## config.mk

```make
export PLATFORM = ihp-sg13g2
export DESIGN_NAME = pe_net_iface
export DESIGN_NICKNAME = d
export VERILOG_FILES = /design/src/rtl/pe_net_iface.sv
export SDC_FILE = /design/constraint.sdc
export NUM_CORES = 1
export LEC_CHECK = 0
export ABC_CLOCK_PERIOD_IN_PS = 1500
export BUFFER_PORTS_ARGS = -buffer_cell sg13g2_buf_2
export CAP_MARGIN = 40
export CORE_MARGIN = 22
export CORE_UTILIZATION = 41
export DETAILED_ROUTE_END_ITERATION = 6
export SYNTH_ARGS = -nofsm -noshare
export SYNTH_HDL_FRONTEND = slang
export SYNTH_SLANG_ARGS = --single-unit
```

## constraint.sdc

```tcl
create_clock -name clk -period 1.5 [get_ports clk]
set_input_delay 0.075 -clock clk [delete_from_list [all_inputs] [get_ports clk]]
set_output_delay 0.075 -clock clk [all_outputs]
set_load 0.02 [all_outputs]
```

## src/rtl/pe_net_iface.sv

```systemverilog
`default_nettype none
// +--------------------------------------------------------------------------+
// | pe_net_iface : PE-side endpoint of a bufferless XY mesh switch port.     |
// |   RX: address check + FWFT payload FIFO; TX: result fan-out to a list.   |
// | Revision: 1.0                                                            |
// +--------------------------------------------------------------------------+
module pe_net_iface #(
  parameter int X_COORD     = 1,
  parameter int Y_COORD     = 2,
  parameter int X_SIZE      = 2,
  parameter int Y_SIZE      = 2,
  parameter int DATA_WIDTH  = 8,
  parameter int TOTAL_WIDTH = 2*X_SIZE + 2*Y_SIZE + DATA_WIDTH,
  parameter int NUM_DEST    = 4,
  parameter logic [NUM_DEST*(X_SIZE+Y_SIZE)-1:0] DEST_LIST = '0,
  parameter int FIFO_DEPTH  = 4
) (
  input  logic                     clk,
  input  logic                     rstn,
  input  logic                     i_valid_net,
  input  logic [TOTAL_WIDTH-1:0]   i_data_net,
  output logic                     o_ready_net,
  output logic                     o_valid_net,
  output logic [TOTAL_WIDTH-1:0]   o_data_net,
  input  logic                     i_ready_net,
  output logic                     o_valid_nrn,
  output logic [DATA_WIDTH-1:0]    o_data_nrn,
  output logic [X_SIZE+Y_SIZE-1:0] o_src_nrn,
  input  logic                     i_ready_nrn,
  input  logic                     i_valid_nrn,
  input  logic [DATA_WIDTH-1:0]    i_data_nrn,
  output logic                     o_ready_nrn,
  output logic                     o_busy,
  output logic [7:0]               o_drop_cnt
);

  localparam int c_coord_w = X_SIZE + Y_SIZE;
  localparam int c_ptr_w   = $clog2(FIFO_DEPTH);
  localparam int c_cnt_w   = c_ptr_w + 1;
  localparam int c_idx_w   = (NUM_DEST > 1) ? $clog2(NUM_DEST) : 1;
  localparam int c_entry_w = c_coord_w + DATA_WIDTH;

  localparam logic [c_coord_w-1:0] c_own  = {X_SIZE'(X_COORD), Y_SIZE'(Y_COORD)};
  localparam logic [c_cnt_w-1:0]   c_full = c_cnt_w'(FIFO_DEPTH);
  localparam logic [c_idx_w-1:0]   c_last = c_idx_w'(NUM_DEST - 1);

  // ---------------- receive path ----------------
  logic [c_coord_w-1:0]  w_rx_dst;
  logic [c_coord_w-1:0]  w_rx_src;
  logic [DATA_WIDTH-1:0] w_rx_data;
  logic                  w_rx_fire;
  logic                  w_rx_match;
  logic                  w_push;
  logic                  w_pop;

  logic [c_entry_w-1:0] r_mem [FIFO_DEPTH];
  logic [c_ptr_w-1:0]   r_wr_ptr;
  logic [c_ptr_w-1:0]   r_rd_ptr;
  logic [c_cnt_w-1:0]   r_count;
  logic [7:0]           r_drop_cnt;

  assign w_rx_dst   = i_data_net[c_coord_w-1:0];
  assign w_rx_src   = i_data_net[2*c_coord_w-1:c_coord_w];
  assign w_rx_data  = i_data_net[TOTAL_WIDTH-1 -: DATA_WIDTH];
  assign w_rx_fire  = i_valid_net & o_ready_net;
  assign w_rx_match = (w_rx_dst == c_own);
  assign w_push     = w_rx_fire & w_rx_match;
  assign w_pop      = o_valid_nrn & i_ready_nrn;

  assign o_ready_net = (r_count != c_full);
  assign o_valid_nrn = (r_count != '0);
  assign {o_src_nrn, o_data_nrn} = r_mem[r_rd_ptr];
  assign o_drop_cnt  = r_drop_cnt;

  // Storage needs no reset: reads are gated by the count.
  always_ff @(posedge clk) begin
    if (w_push) r_mem[r_wr_ptr] <= {w_rx_src, w_rx_data};
  end

  always_ff @(posedge clk or negedge rstn) begin
    if (!rstn) begin
      r_wr_ptr   <= '0;
      r_rd_ptr   <= '0;
      r_count    <= '0;
      r_drop_cnt <= '0;
    end else begin
      if (w_push) r_wr_ptr <= r_wr_ptr + c_ptr_w'(1);
      if (w_pop)  r_rd_ptr <= r_rd_ptr + c_ptr_w'(1);
      case ({w_push, w_pop})
        2'b10:   r_count <= r_count + c_cnt_w'(1);
        2'b01:   r_count <= r_count - c_cnt_w'(1);
        default: r_count <= r_count;
      endcase
      if (w_rx_fire && !w_rx_match && (r_drop_cnt != 8'hFF))
        r_drop_cnt <= r_drop_cnt + 8'd1;
    end
  end

  // ---------------- transmit path ----------------
  typedef enum logic [0:0] {
    S_IDLE = 1'b0,
    S_SEND = 1'b1
  } tx_state_t;

  tx_state_t               r_state, w_state_nxt;
  logic [c_idx_w-1:0]      r_idx, w_idx_nxt;
  logic [DATA_WIDTH-1:0]   r_payload, w_payload_nxt;
  logic [TOTAL_WIDTH-1:0]  r_flit, w_flit_nxt;

  function automatic logic [c_coord_w-1:0] f_dest(input logic [c_idx_w-1:0] idx);
    return DEST_LIST[idx*c_coord_w +: c_coord_w];
  endfunction

  assign o_data_net = r_flit;

  always_ff @(posedge clk or negedge rstn) begin
    if (!rstn) begin
      r_state   <= S_IDLE;
      r_idx     <= '0;
      r_payload <= '0;
      r_flit    <= '0;
    end else begin
      r_state   <= w_state_nxt;
      r_idx     <= w_idx_nxt;
      r_payload <= w_payload_nxt;
      r_flit    <= w_flit_nxt;
    end
  end

  // Flit register is loaded one step ahead so o_valid_net/o_data_net are
  // purely registered; i_ready_net only steers the next-state choice.
  always_comb begin
    w_state_nxt   = r_state;
    w_idx_nxt     = r_idx;
    w_payload_nxt = r_payload;
    w_flit_nxt    = r_flit;
    o_ready_nrn   = 1'b0;
    o_valid_net   = 1'b0;
    o_busy        = 1'b0;
    case (r_state)
      S_IDLE: begin
        o_ready_nrn = 1'b1;
        if (i_valid_nrn) begin
          w_payload_nxt = i_data_nrn;
          w_idx_nxt     = '0;
          w_flit_nxt    = {i_data_nrn, c_own, f_dest('0)};
          w_state_nxt   = S_SEND;
        end
      end
      S_SEND: begin
        o_valid_net = 1'b1;
        o_busy      = 1'b1;
        if (i_ready_net) begin
          if (r_idx == c_last) begin
            w_state_nxt = S_IDLE;
          end else begin
            w_idx_nxt  = r_idx + c_idx_w'(1);
            w_flit_nxt = {r_payload, c_own, f_dest(r_idx + c_idx_w'(1))};
          end
        end
      end
      default: w_state_nxt = S_IDLE;
    endcase
  end

endmodule
`default_nettype wire

```

==> results of run 1 <==
[metrics by stage]
step	power, W	util (%)	hold slack (ns)
5_1_grt	0.008156	52.39	0.04854
6_report	0.007773	52.39	0.05201
3_5_place_dp	0.006364	47.24	0.2256
4_1_cts	0.007857	52.39	0.03369
3_3_place_gp	0.006330	47.24	0.2205
2_1_floorplan	0.005720	-	0.1509
[power breakdown]
part	switching (W)	internal [W]
Sequential	0.000368	0.00404
Combinational	0.000844	0.00109
Clock	0.000595	0.000830
[worst max-delay path by stage]
| stage | from | to | slack (ns) | cells after the start |
|---|---|---|---|---|
| global route | r_rd_ptr[0] | o_data_nrn[5] | 0.02 | 3 |
| detailed placement | r_count[0] | r_mem[1][5] | 0.25 | 5 |
| floorplan | r_count[0] | r_mem[0][10] | 0.39 | 5 |
| global placement | i_data_net[3] | r_mem[1][4] | 0.29 | 7 |
| CTS | r_rd_ptr[0] | o_data_nrn[5] | 0.08 | 3 |
| finish | r_rd_ptr[0] | o_data_nrn[5] | 0.11 | 3 |
[cell type report]
type | instances | area (um2) | share of cell area [%]
tie | 54 | 391.9 | 4.508
multi-input combinational | 178 | 2562 | 29.47
sequential | 83 | 4066 | 46.77
clock inverter | 13 | 70.76 | 0.8139
timing repair buffer | 110 | 1152 | 13.25
clock buffer | 17 | 391.9 | 4.508
inverter | 11 | 59.88 | 0.6886
[worst max-delay path, cell delays in order (launching register included)]
cell	delay [ns]
dfrbpq_1	0.34
buf_2	0.25
mux4_1	0.28
buf_2	0.11
[cell usage in the layout (no fill, tap or decap), types with 7 or more instances in the layout]
| cell | instances |
|---|---|
| buf_8 | 17 |
| nand2_1 | 12 |
| buf_2 | 66 |
| tiehi | 48 |
| buf_1 | 19 |
| mux2_1 | 62 |
| dfrbpq_1 | 83 |
| and2_1 | 11 |
| inv_1 | 24 |
| nand4_1 | 7 |
| dlygate4sd3_1 | 24 |
| a21oi_1 | 20 |
| mux4_1 | 12 |
| nor2_1 | 13 |
[flip-flops by register name, indices dropped and copies added, names as in the netlist]
name / cells
o_drop_cnt: 8
o_data_net: 9
r_wr_ptr: 2
r_mem: 48
r_payload: 8
r_idx: 2
r_rd_ptr: 2
r_state: 1
r_count: 3
[metal layers]
metal	track usage [%]	vias up	share of wire, %
Metal2	13.33	1154	53
Metal3	9.408	12	47
Metal1	-	1392	-
Metal5	0	-	0
Metal4	0	0	0.34
[cell families (layout without fill, tap and decap cells)]
family / Yosys count / after routing / share of synthesized area (%)
DFF: 83 / 83 / 59.10
muxes: 74 / 74 / 23.00
and+or+nand+nor: 68 / 68 / 8.729
buffers and inverters: 32 / 151 / 3.455
AOI/OAI and AO/OA: 30 / 30 / 4.246
xor gates and xnor gates: 6 / 6 / 1.266
other: 2 / 54 / 0.2110
[repair_timing]
item / in CTS / in global routing
hold buffers: 24 / 0
resized for setup: 0 / 0
hold endpoints to repair: 73 / 0
==> flow_metrics.py, run 1 <==
metrics = {
    "floorplanning": {
        "die-area_mm2": 0.03012,
        "die-height_um": 173.5,
        "pin_count": 71,
        "core_region_area_mm2": 0.01659,
        "die_x_um": 173.5,
        "floorplan.rows": 34,
        "starting_utilization_of_the_core_area_pct": 41.46,
        "n_tap_cell": 0,
    },
    "clock_tree": {
        "clk_pin_slew_ns": 0.03,
        "cts.repair_timing.setup_buffer_count": 0,
        "numCtsBuffers": 17,
        "cts_tree": "done",
        "clkSinkCount": 83,
        "worstSkewPairLatency_ns": 0.34,
        "clockRootBuffer": "buf_4",
        "number_of_h_tree_levels": 4,
        "cts_max_path_buffers": 2,
    },
    "synthesis": {
        "postSynthRegisterBits": 83,
        "post_synthesis_instance_area_mm2": 0.006880,
        "yosys_warnings": 1,
        "synth.lib_cells_used.distinct": 26,
        "synth_sequential_area_ratio_pct": 59.10,
        "ys_top_cells_by_count": "dfrbpq_1 (83), mux2_1 (62), a21oi_1 (20)",
        "synth.avg_cell_area_um2": 23.32,
        "synthMostInstantiatedCell": "dfrbpq_1",
        "synth_largest_area_cell": "dfrbpq_1",
        "synth-main-ff-cell": "dfrbpq_1",
        "synth_top_area_share_pct": 59.10,
        "syn-instance-count": 295,
        "synth.area.top_cells": "dfrbpq_1 (59%), mux2_1 (16%), mux4_1 (6.6%)",
    },
    "sta": {
        "min_period_ns": 1.389,
        "timing.setup.tns_ns": 0,
        "clock_skew_ns": 0.004490,
        "achievable-frequency_mhz": 720.1,
        "final.period_utilization_pct": 92.58,
        "worst_slew_margin_rel_pct": 82.09,
        "final_number_of_hold_violating_endpoints": 0,
        "rsz0062_at_grt": "false",
        "setup_violations": 0,
        "fanout_violations": 1,
        "worst_setup_slack_after_layout_ns": 0.1112,
        "slew_violations": 0,
        "tightest_slew_ns": 0.4490,
    },
    "job": {
        "cap_viol_max_count": 0,
    },
    "global_routing": {
        "overflow": 0,
        "antenna_found_initial": 0,
        "largest_net_degree_at_the_start_of_global_routing": 17,
        "grtUsageTotal_pct": 5.577,
        "grt_pass1_wl_mm": 19.00,
        "grt_pass1_vias": 2882,
    },
    "final_layout": {
        "fillerInstances": 902,
        "stdcell_area_mm2": 0.008695,
        "layoutNonFillerInstCount": 466,
        "drive_above_1_share_pct": 18.24,
        "flow.area_growth_from_synthesis_pct": 26.37,
        "final_nets": 485,
        "antenna_cells_inserted": 0,
    },
    "drt": {
        "wl_metal2_mm": 6.247,
        "metal4RoutedLength_um": 40,
        "average_vias_per_placed_instance": 5.489,
        "wl_metal3_mm": 5.529,
        "detailedRoute.firstIterationViolations": 87,
        "first_pass_iters": 4,
        "vias": 2558,
        "post-route-drc-count": 0,
        "totalWireLength_mm": 11.82,
        "ant_nets": 0,
        "wire_per_inst_um": 25.36,
    },
    "setup_path": {
        "ff2ff_setup_slack_ns": 0.25,
        "timing.rr.start": "r_count[0]",
        "critical_path.endpoint_type": "primary output",
        "cp_max_fo": 7,
        "cp_data_required_time_ns": 1.42,
        "number_of_cells_traversed_by_the_worst_register_to_register_path": 5,
        "worst-endpoint-arrival_ns": 1.31,
        "worstSetupPathType": "register to primary output",
        "startpoint_type": "register",
        "worstReg2RegEnd": "r_mem[1][1]",
    },
    "min_path": {
        "worstHoldPathCells": 4,
        "holdCritPathClass": "input port to register",
        "worstHoldStart": "i_valid_net",
        "min_delay_worst_endpoint": "r_count[1]",
    },
    "placed_design": {
        "place.detailed.instances": 412,
        "post-place-ws_ns": 0.2476,
        "hpwl_mm": 8.856,
        "place.gp.congestion": 0.5382,
        "placed_cell_area_mm2": 0.007840,
        "buffer_ports.inserted": 64,
    },
    "status": {
        "violations": "fanout limit",
        "status": "finished with violations",
    },
    "power_and_ir_drop": {
        "p_leak_nw": 548.2,
        "powerDensity_mw_per_mm2": 894.0,
        "vdd_drop_max_v": 0.004652,
    },
}
(Power assumes the default switching activity.)
==> run 2: changes to the inputs <==
--- a/config.mk
+++ b/config.mk
@@ -5,8 +5,9 @@
 export SDC_FILE = /design/constraint.sdc
 export NUM_CORES = 1
 export LEC_CHECK = 0
+export ABC_AREA = 0
 export ABC_CLOCK_PERIOD_IN_PS = 1500
-export BUFFER_PORTS_ARGS = -buffer_cell sg13g2_buf_2
+export BUFFER_PORTS_ARGS = -buffer_cell sg13g2_buf_4
 export CAP_MARGIN = 40
 export CORE_MARGIN = 22
 export CORE_UTILIZATION = 41
==> flow_metrics.py, run 2 (same netlist as run 1, synthesis figures left out) <==
metrics = {
    "placed_design": {
        "buffer_ports.inserted": 64,
        "hpwl_mm": 8.915,
        "place.gp.congestion": 0.5335,
        "post-place-ws_ns": 0.1861,
        "placed_cell_area_mm2": 0.008174,
    },
    "final_layout": {
        "leading_cell_types_in_the_layout_fill_and_taps_excluded": "dfrbpq_1 (83), buf_4 (65), mux2_1 (62)",
        "largest_reg_flops": 48,
        "antenna_cells_inserted": 0,
        "final_nets": 485,
        "flow.area_growth_from_synthesis_pct": 31.22,
        "drive_above_1_share_pct": 18.24,
        "regMostFlops": "r_mem",
        "stdcell_area_mm2": 0.009028,
        "layout_commonest_cell": "dfrbpq_1",
    },
    "sta": {
        "achievable-frequency_mhz": 727.3,
        "fanout_violations": 1,
        "timing.setup.tns_ns": 0,
        "worst_setup_slack_after_layout_ns": 0.1250,
        "whs_ns": 0.05760,
        "final.period_utilization_pct": 91.67,
        "slew_violations": 0,
        "min_period_ns": 1.375,
        "worst_slew_margin_rel_pct": 83.03,
        "tightest_slew_ns": 0.4254,
        "setup_violations": 0,
        "final_number_of_hold_violating_endpoints": 0,
        "clock_skew_ns": 0.005005,
        "rsz0062_at_grt": "false",
    },
    "clock_tree": {
        "clockRootBuffer": "buf_4",
        "cts_tree": "done",
        "clk_pin_slew_ns": 0.03,
        "clkSinkCount": 83,
        "numCtsBuffers": 17,
        "number_of_h_tree_levels": 4,
        "cts.repair_timing.setup_buffer_count": 0,
        "cts_max_path_buffers": 2,
        "worstSkewPairLatency_ns": 0.33,
    },
    "setup_path": {
        "cp_max_fo": 8,
        "worst-endpoint-arrival_ns": 1.30,
        "worstSetupPathType": "register to primary output",
        "critical_path.endpoint_type": "primary output",
        "startpoint_type": "register",
        "cp_data_required_time_ns": 1.42,
    },
    "min_path": {
        "holdCritPathClass": "input port to register",
    },
    "drt": {
        "average_vias_per_placed_instance": 5.440,
        "post-route-drc-count": 0,
        "ant_nets": 0,
        "vias": 2535,
        "totalWireLength_mm": 11.76,
        "wire_per_inst_um": 25.23,
        "first_pass_iters": 4,
        "detailedRoute.firstIterationViolations": 99,
    },
    "power_and_ir_drop": {
        "p_leak_nw": 542.0,
        "p_clk_share_pct": 17.7,
        "cellInternalPower_w": 0.006152,
        "vdd_drop_max_v": 0.007687,
        "net-switching-power_w": 0.001803,
        "powerDensity_mw_per_mm2": 881.2,
        "p_comb_share_pct": 26.7,
        "sequentialPowerShare_pct": 55.6,
        "sw_frac_of_total_pct": 22.66,
        "post-layout-total-power_w": 0.007956,
    },
    "floorplanning": {
        "die_x_um": 173.5,
        "floorplan.rows": 34,
        "core_region_area_mm2": 0.01659,
        "die-height_um": 173.5,
        "die-area_mm2": 0.03012,
        "pin_count": 71,
        "n_tap_cell": 0,
        "starting_utilization_of_the_core_area_pct": 41.46,
    },
    "global_routing": {
        "grtUsageTotal_pct": 5.503,
        "largest_net_degree_at_the_start_of_global_routing": 17,
        "grt_pass1_vias": 2837,
        "antenna_found_initial": 0,
        "overflow": 0,
        "grt_pass1_wl_mm": 18.73,
    },
    "status": {
        "violations": "fanout limit",
        "status": "finished with violations",
    },
    "job": {
        "cap_viol_max_count": 0,
    },
}
[run 2: cell types whose count changed in the layout (fill, tap and decap cells not counted)]
cell and change:
buf_2 -63, buf_4 +64, buf_8 -1
[run 2: power groups by stage]
stage,clock network [W],logic [W],registers [W]
2_1_floorplan,0,0.00131,0.00441
3_3_place_gp,0,0.00210,0.00445
3_5_place_dp,0,0.00212,0.00446
4_1_cts,0.00146,0.00217,0.00444
5_1_grt,0.00155,0.00230,0.00450
6_report,0.00141,0.00213,0.00442
[run 2: layout make-up]
class | count | area (um2)
Tie cell | 54 | 391.9
Clock buffer | 17 | 391.9
Clock inverter | 13 | 70.76
Timing Repair Buffer | 110 | 1486
Fill cell | 859 | 7566
Sequential cell | 83 | 4066
Inverter | 11 | 59.88
Multi-Input combinational cell | 178 | 2562
[run 2: worst paths after layout]
path	from	endpoint	slack [ns]	cells after the start
worst max register to register	r_count[0]	r_mem[1][1]	0.16	5
min in group asynchronous	rstn	o_data_net[13]	0.31	2
worst max-delay path	r_rd_ptr[0]	o_data_nrn[4]	0.12	3
worst min register to register	r_idx[1]	r_idx[1]	0.29	2
worst min-delay path	i_valid_net	r_count[1]	0.06	4
max in group asynchronous	rstn	o_drop_cnt[5]	0.76	4
[run 2: per-layer routing]
| layer | track usage [%] | wire [um] | vias up |
|---|---|---|---|
| Metal2 | 12.67 | 6026 | 1130 |
| Metal3 | 9.647 | 5670 | 10 |
| Metal1 | - | - | 1395 |
| Metal5 | 0 | 0 | - |
| Metal4 | 0 | 60 | 0 |
[run 2: worst max-delay path, stage by stage (launching register included)]
cell,delay [ns]
dfrbpq_1,0.38
buf_2,0.23
mux4_1,0.27
buf_4,0.10
[run 2: repair_timing]
item / CTS / global route
endpoints found under the hold margin: 70 / 0
resized for setup: 0 / 0
hold buffers: 24 / 0
[run 2: per-stage QoR]
step | utilization, % | instances
finish | 54.41 | 466
global route | 54.41 | 466
CTS | 54.41 | 466
detailed placement | 49.26 | 412
global placement | 49.26 | 412
floorplan | - | 347
==> run 3: changes to the inputs <==
--- a/config.mk
+++ b/config.mk
@@ -12,6 +12,7 @@
 export CORE_MARGIN = 22
 export CORE_UTILIZATION = 41
 export DETAILED_ROUTE_END_ITERATION = 6
+export PLACE_DENSITY_LB_ADDON = 0.3
 export SYNTH_ARGS = -nofsm -noshare
 export SYNTH_HDL_FRONTEND = slang
 export SYNTH_SLANG_ARGS = --single-unit
==> flow_metrics.py, run 3 (same netlist as run 1, synthesis figures left out) <==
metrics = {
    "clock_tree": {
        "cts_tree": "done",
        "ctsResizeCount": 0,
        "clk_pin_slew_ns": 0.03,
        "cts_max_path_buffers": 2,
        "numCtsBuffers": 17,
        "worstSkewPairLatency_ns": 0.33,
        "clockRootBuffer": "buf_4",
        "clkSinkCount": 83,
        "number_of_h_tree_levels": 4,
    },
    "final_layout": {
        "regMostFlops": "r_mem",
        "fillerInstances": 833,
        "flow.area_growth_from_synthesis_pct": 32.54,
        "layout_commonest_cell": "dfrbpq_1",
        "antenna_cells_inserted": 0,
        "stdcell_area_mm2": 0.009119,
        "drive_above_1_share_pct": 18.78,
        "layoutNonFillerInstCount": 474,
        "final_nets": 493,
        "leading_cell_types_in_the_layout_fill_and_taps_excluded": "dfrbpq_1 (83), buf_4 (67), mux2_1 (62)",
        "largest_reg_flops": 48,
    },
    "drt": {
        "first_pass_iters": 4,
        "detailedRoute.firstIterationViolations": 69,
        "average_vias_per_placed_instance": 5.517,
        "ant_nets": 0,
        "totalWireLength_mm": 12.12,
        "post-route-drc-count": 0,
        "wire_per_inst_um": 25.57,
        "vias": 2615,
    },
    "sta": {
        "clock_skew_ns": 0.003799,
        "min_period_ns": 1.380,
        "fanout_violations": 1,
        "final_number_of_hold_violating_endpoints": 0,
        "whs_ns": 0.06135,
        "worst_slew_margin_rel_pct": 71.84,
        "tightest_slew_ns": 0.7060,
        "setup_violations": 0,
        "final.period_utilization_pct": 92.00,
        "rsz0062_at_grt": "false",
        "timing.setup.tns_ns": 0,
        "achievable-frequency_mhz": 724.7,
        "slew_violations": 0,
    },
    "setup_path": {
        "slowest_delay_ns": 0.57,
        "cp_max_fo": 7,
        "worst-path-buf-inv": 1,
        "critical_path.endpoint_type": "register",
        "worst_path_max_delay_cell": "nand4_1",
        "worstPathCellList": "nor2_1 > nand2_1 > nand4_1 > buf_8 > mux2_1",
        "worst-endpoint-arrival_ns": 1.59,
        "worstSetupPathType": "register to register",
        "cp_top_family": "simple AND/OR/NAND/NOR gates",
        "startpoint_type": "register",
        "cp_data_required_time_ns": 1.71,
    },
    "power_and_ir_drop": {
        "powerDensity_mw_per_mm2": 876.6,
        "vdd_drop_max_v": 0.009055,
        "p_leak_nw": 541.4,
    },
    "global_routing": {
        "grt_pass1_wl_mm": 19.41,
        "grtUsageTotal_pct": 5.662,
        "grt_pass1_vias": 3009,
        "antenna_found_initial": 0,
        "largest_net_degree_at_the_start_of_global_routing": 17,
        "overflow": 0,
    },
    "status": {
        "violations": "fanout limit",
        "status": "finished with violations",
    },
    "floorplanning": {
        "floorplan.rows": 34,
        "pin_count": 71,
        "die-area_mm2": 0.03012,
        "die-height_um": 173.5,
        "core_region_area_mm2": 0.01659,
        "starting_utilization_of_the_core_area_pct": 41.46,
        "n_tap_cell": 0,
        "die_x_um": 173.5,
    },
    "placed_design": {
        "place.detailed.instances": 415,
        "hpwl_mm": 9.188,
        "buffer_ports.inserted": 64,
        "place.gp.congestion": 0.5433,
        "placed_cell_area_mm2": 0.008221,
    },
    "min_path": {
        "holdCritPathClass": "input port to register",
    },
    "job": {
        "cap_viol_max_count": 0,
    },
}
run 3: worst min-delay path, stage by stage:
cell	delay [ns]
buf_4	0.06
nand3_1	0.05
a21o_1	0.11
a21oi_1	0.06
run 3: timing repair:
item / 4_1_cts / 5_1_grt
setup endpoints to repair: 0 / 13
endpoints found under the hold margin: 74 / 0
setup buffers: 0 / 5
hold buffers: 24 / 0
run 3: cell type report:
cell class	instances	area, um2	area share [%]
Sequential cell	83	4066	44.59
Multi-Input combinational cell	178	2562	28.09
Inverter	11	59.88	0.6566
Clock buffer	17	391.9	4.298
Timing Repair Buffer	118	1577	17.29
Clock inverter	13	70.76	0.7760
Tie cell	54	391.9	4.298
run 3: power breakdown:
| group | total [W] | internal [W] | switching, W |
|---|---|---|---|
| sequential | 0.00442 | 0.00405 | 0.000372 |
| combinational | 0.00216 | 0.00129 | 0.000874 |
| clock | 0.00141 | 0.000829 | 0.000583 |
run 3: through the flow:
stage | total power [W] | setup slack (ns) | utilization [%]
floorplan | 0.005720 | 0.3890 | -
global placement | 0.006556 | 0.05031 | 49.54
detailed placement | 0.006598 | 0.003673 | 49.54
CTS | 0.008075 | 0.07608 | 54.69
global route | 0.008367 | 0.005982 | 54.95
finish | 0.007994 | 0.1200 | 54.95
run 3: worst paths after layout:
path / start / endpoint / slack (ns) / depth (start not counted)
min in group asynchronous: rstn / o_data_net[14] / 0.33 / 2
worst max register to register: r_count[1] / r_mem[2][4] / 0.12 / 5
worst max-delay path: r_count[1] / r_mem[2][4] / 0.12 / 5
worst min-delay path: i_valid_net / r_count[1] / 0.06 / 4
worst min register to register: r_idx[1] / r_idx[1] / 0.29 / 2
max in group asynchronous: rstn / r_wr_ptr[0] / 0.74 / 4
run 3: metal layers:
metal	wire, um	vias to the layer above	share of wire, %	GRT usage (%)
Metal1	-	1413	-	-
Metal2	6227	1176	51	13.32
Metal3	5798	26	48	9.715
Metal4	94	0	0.78	0
Metal5	0	-	0	0
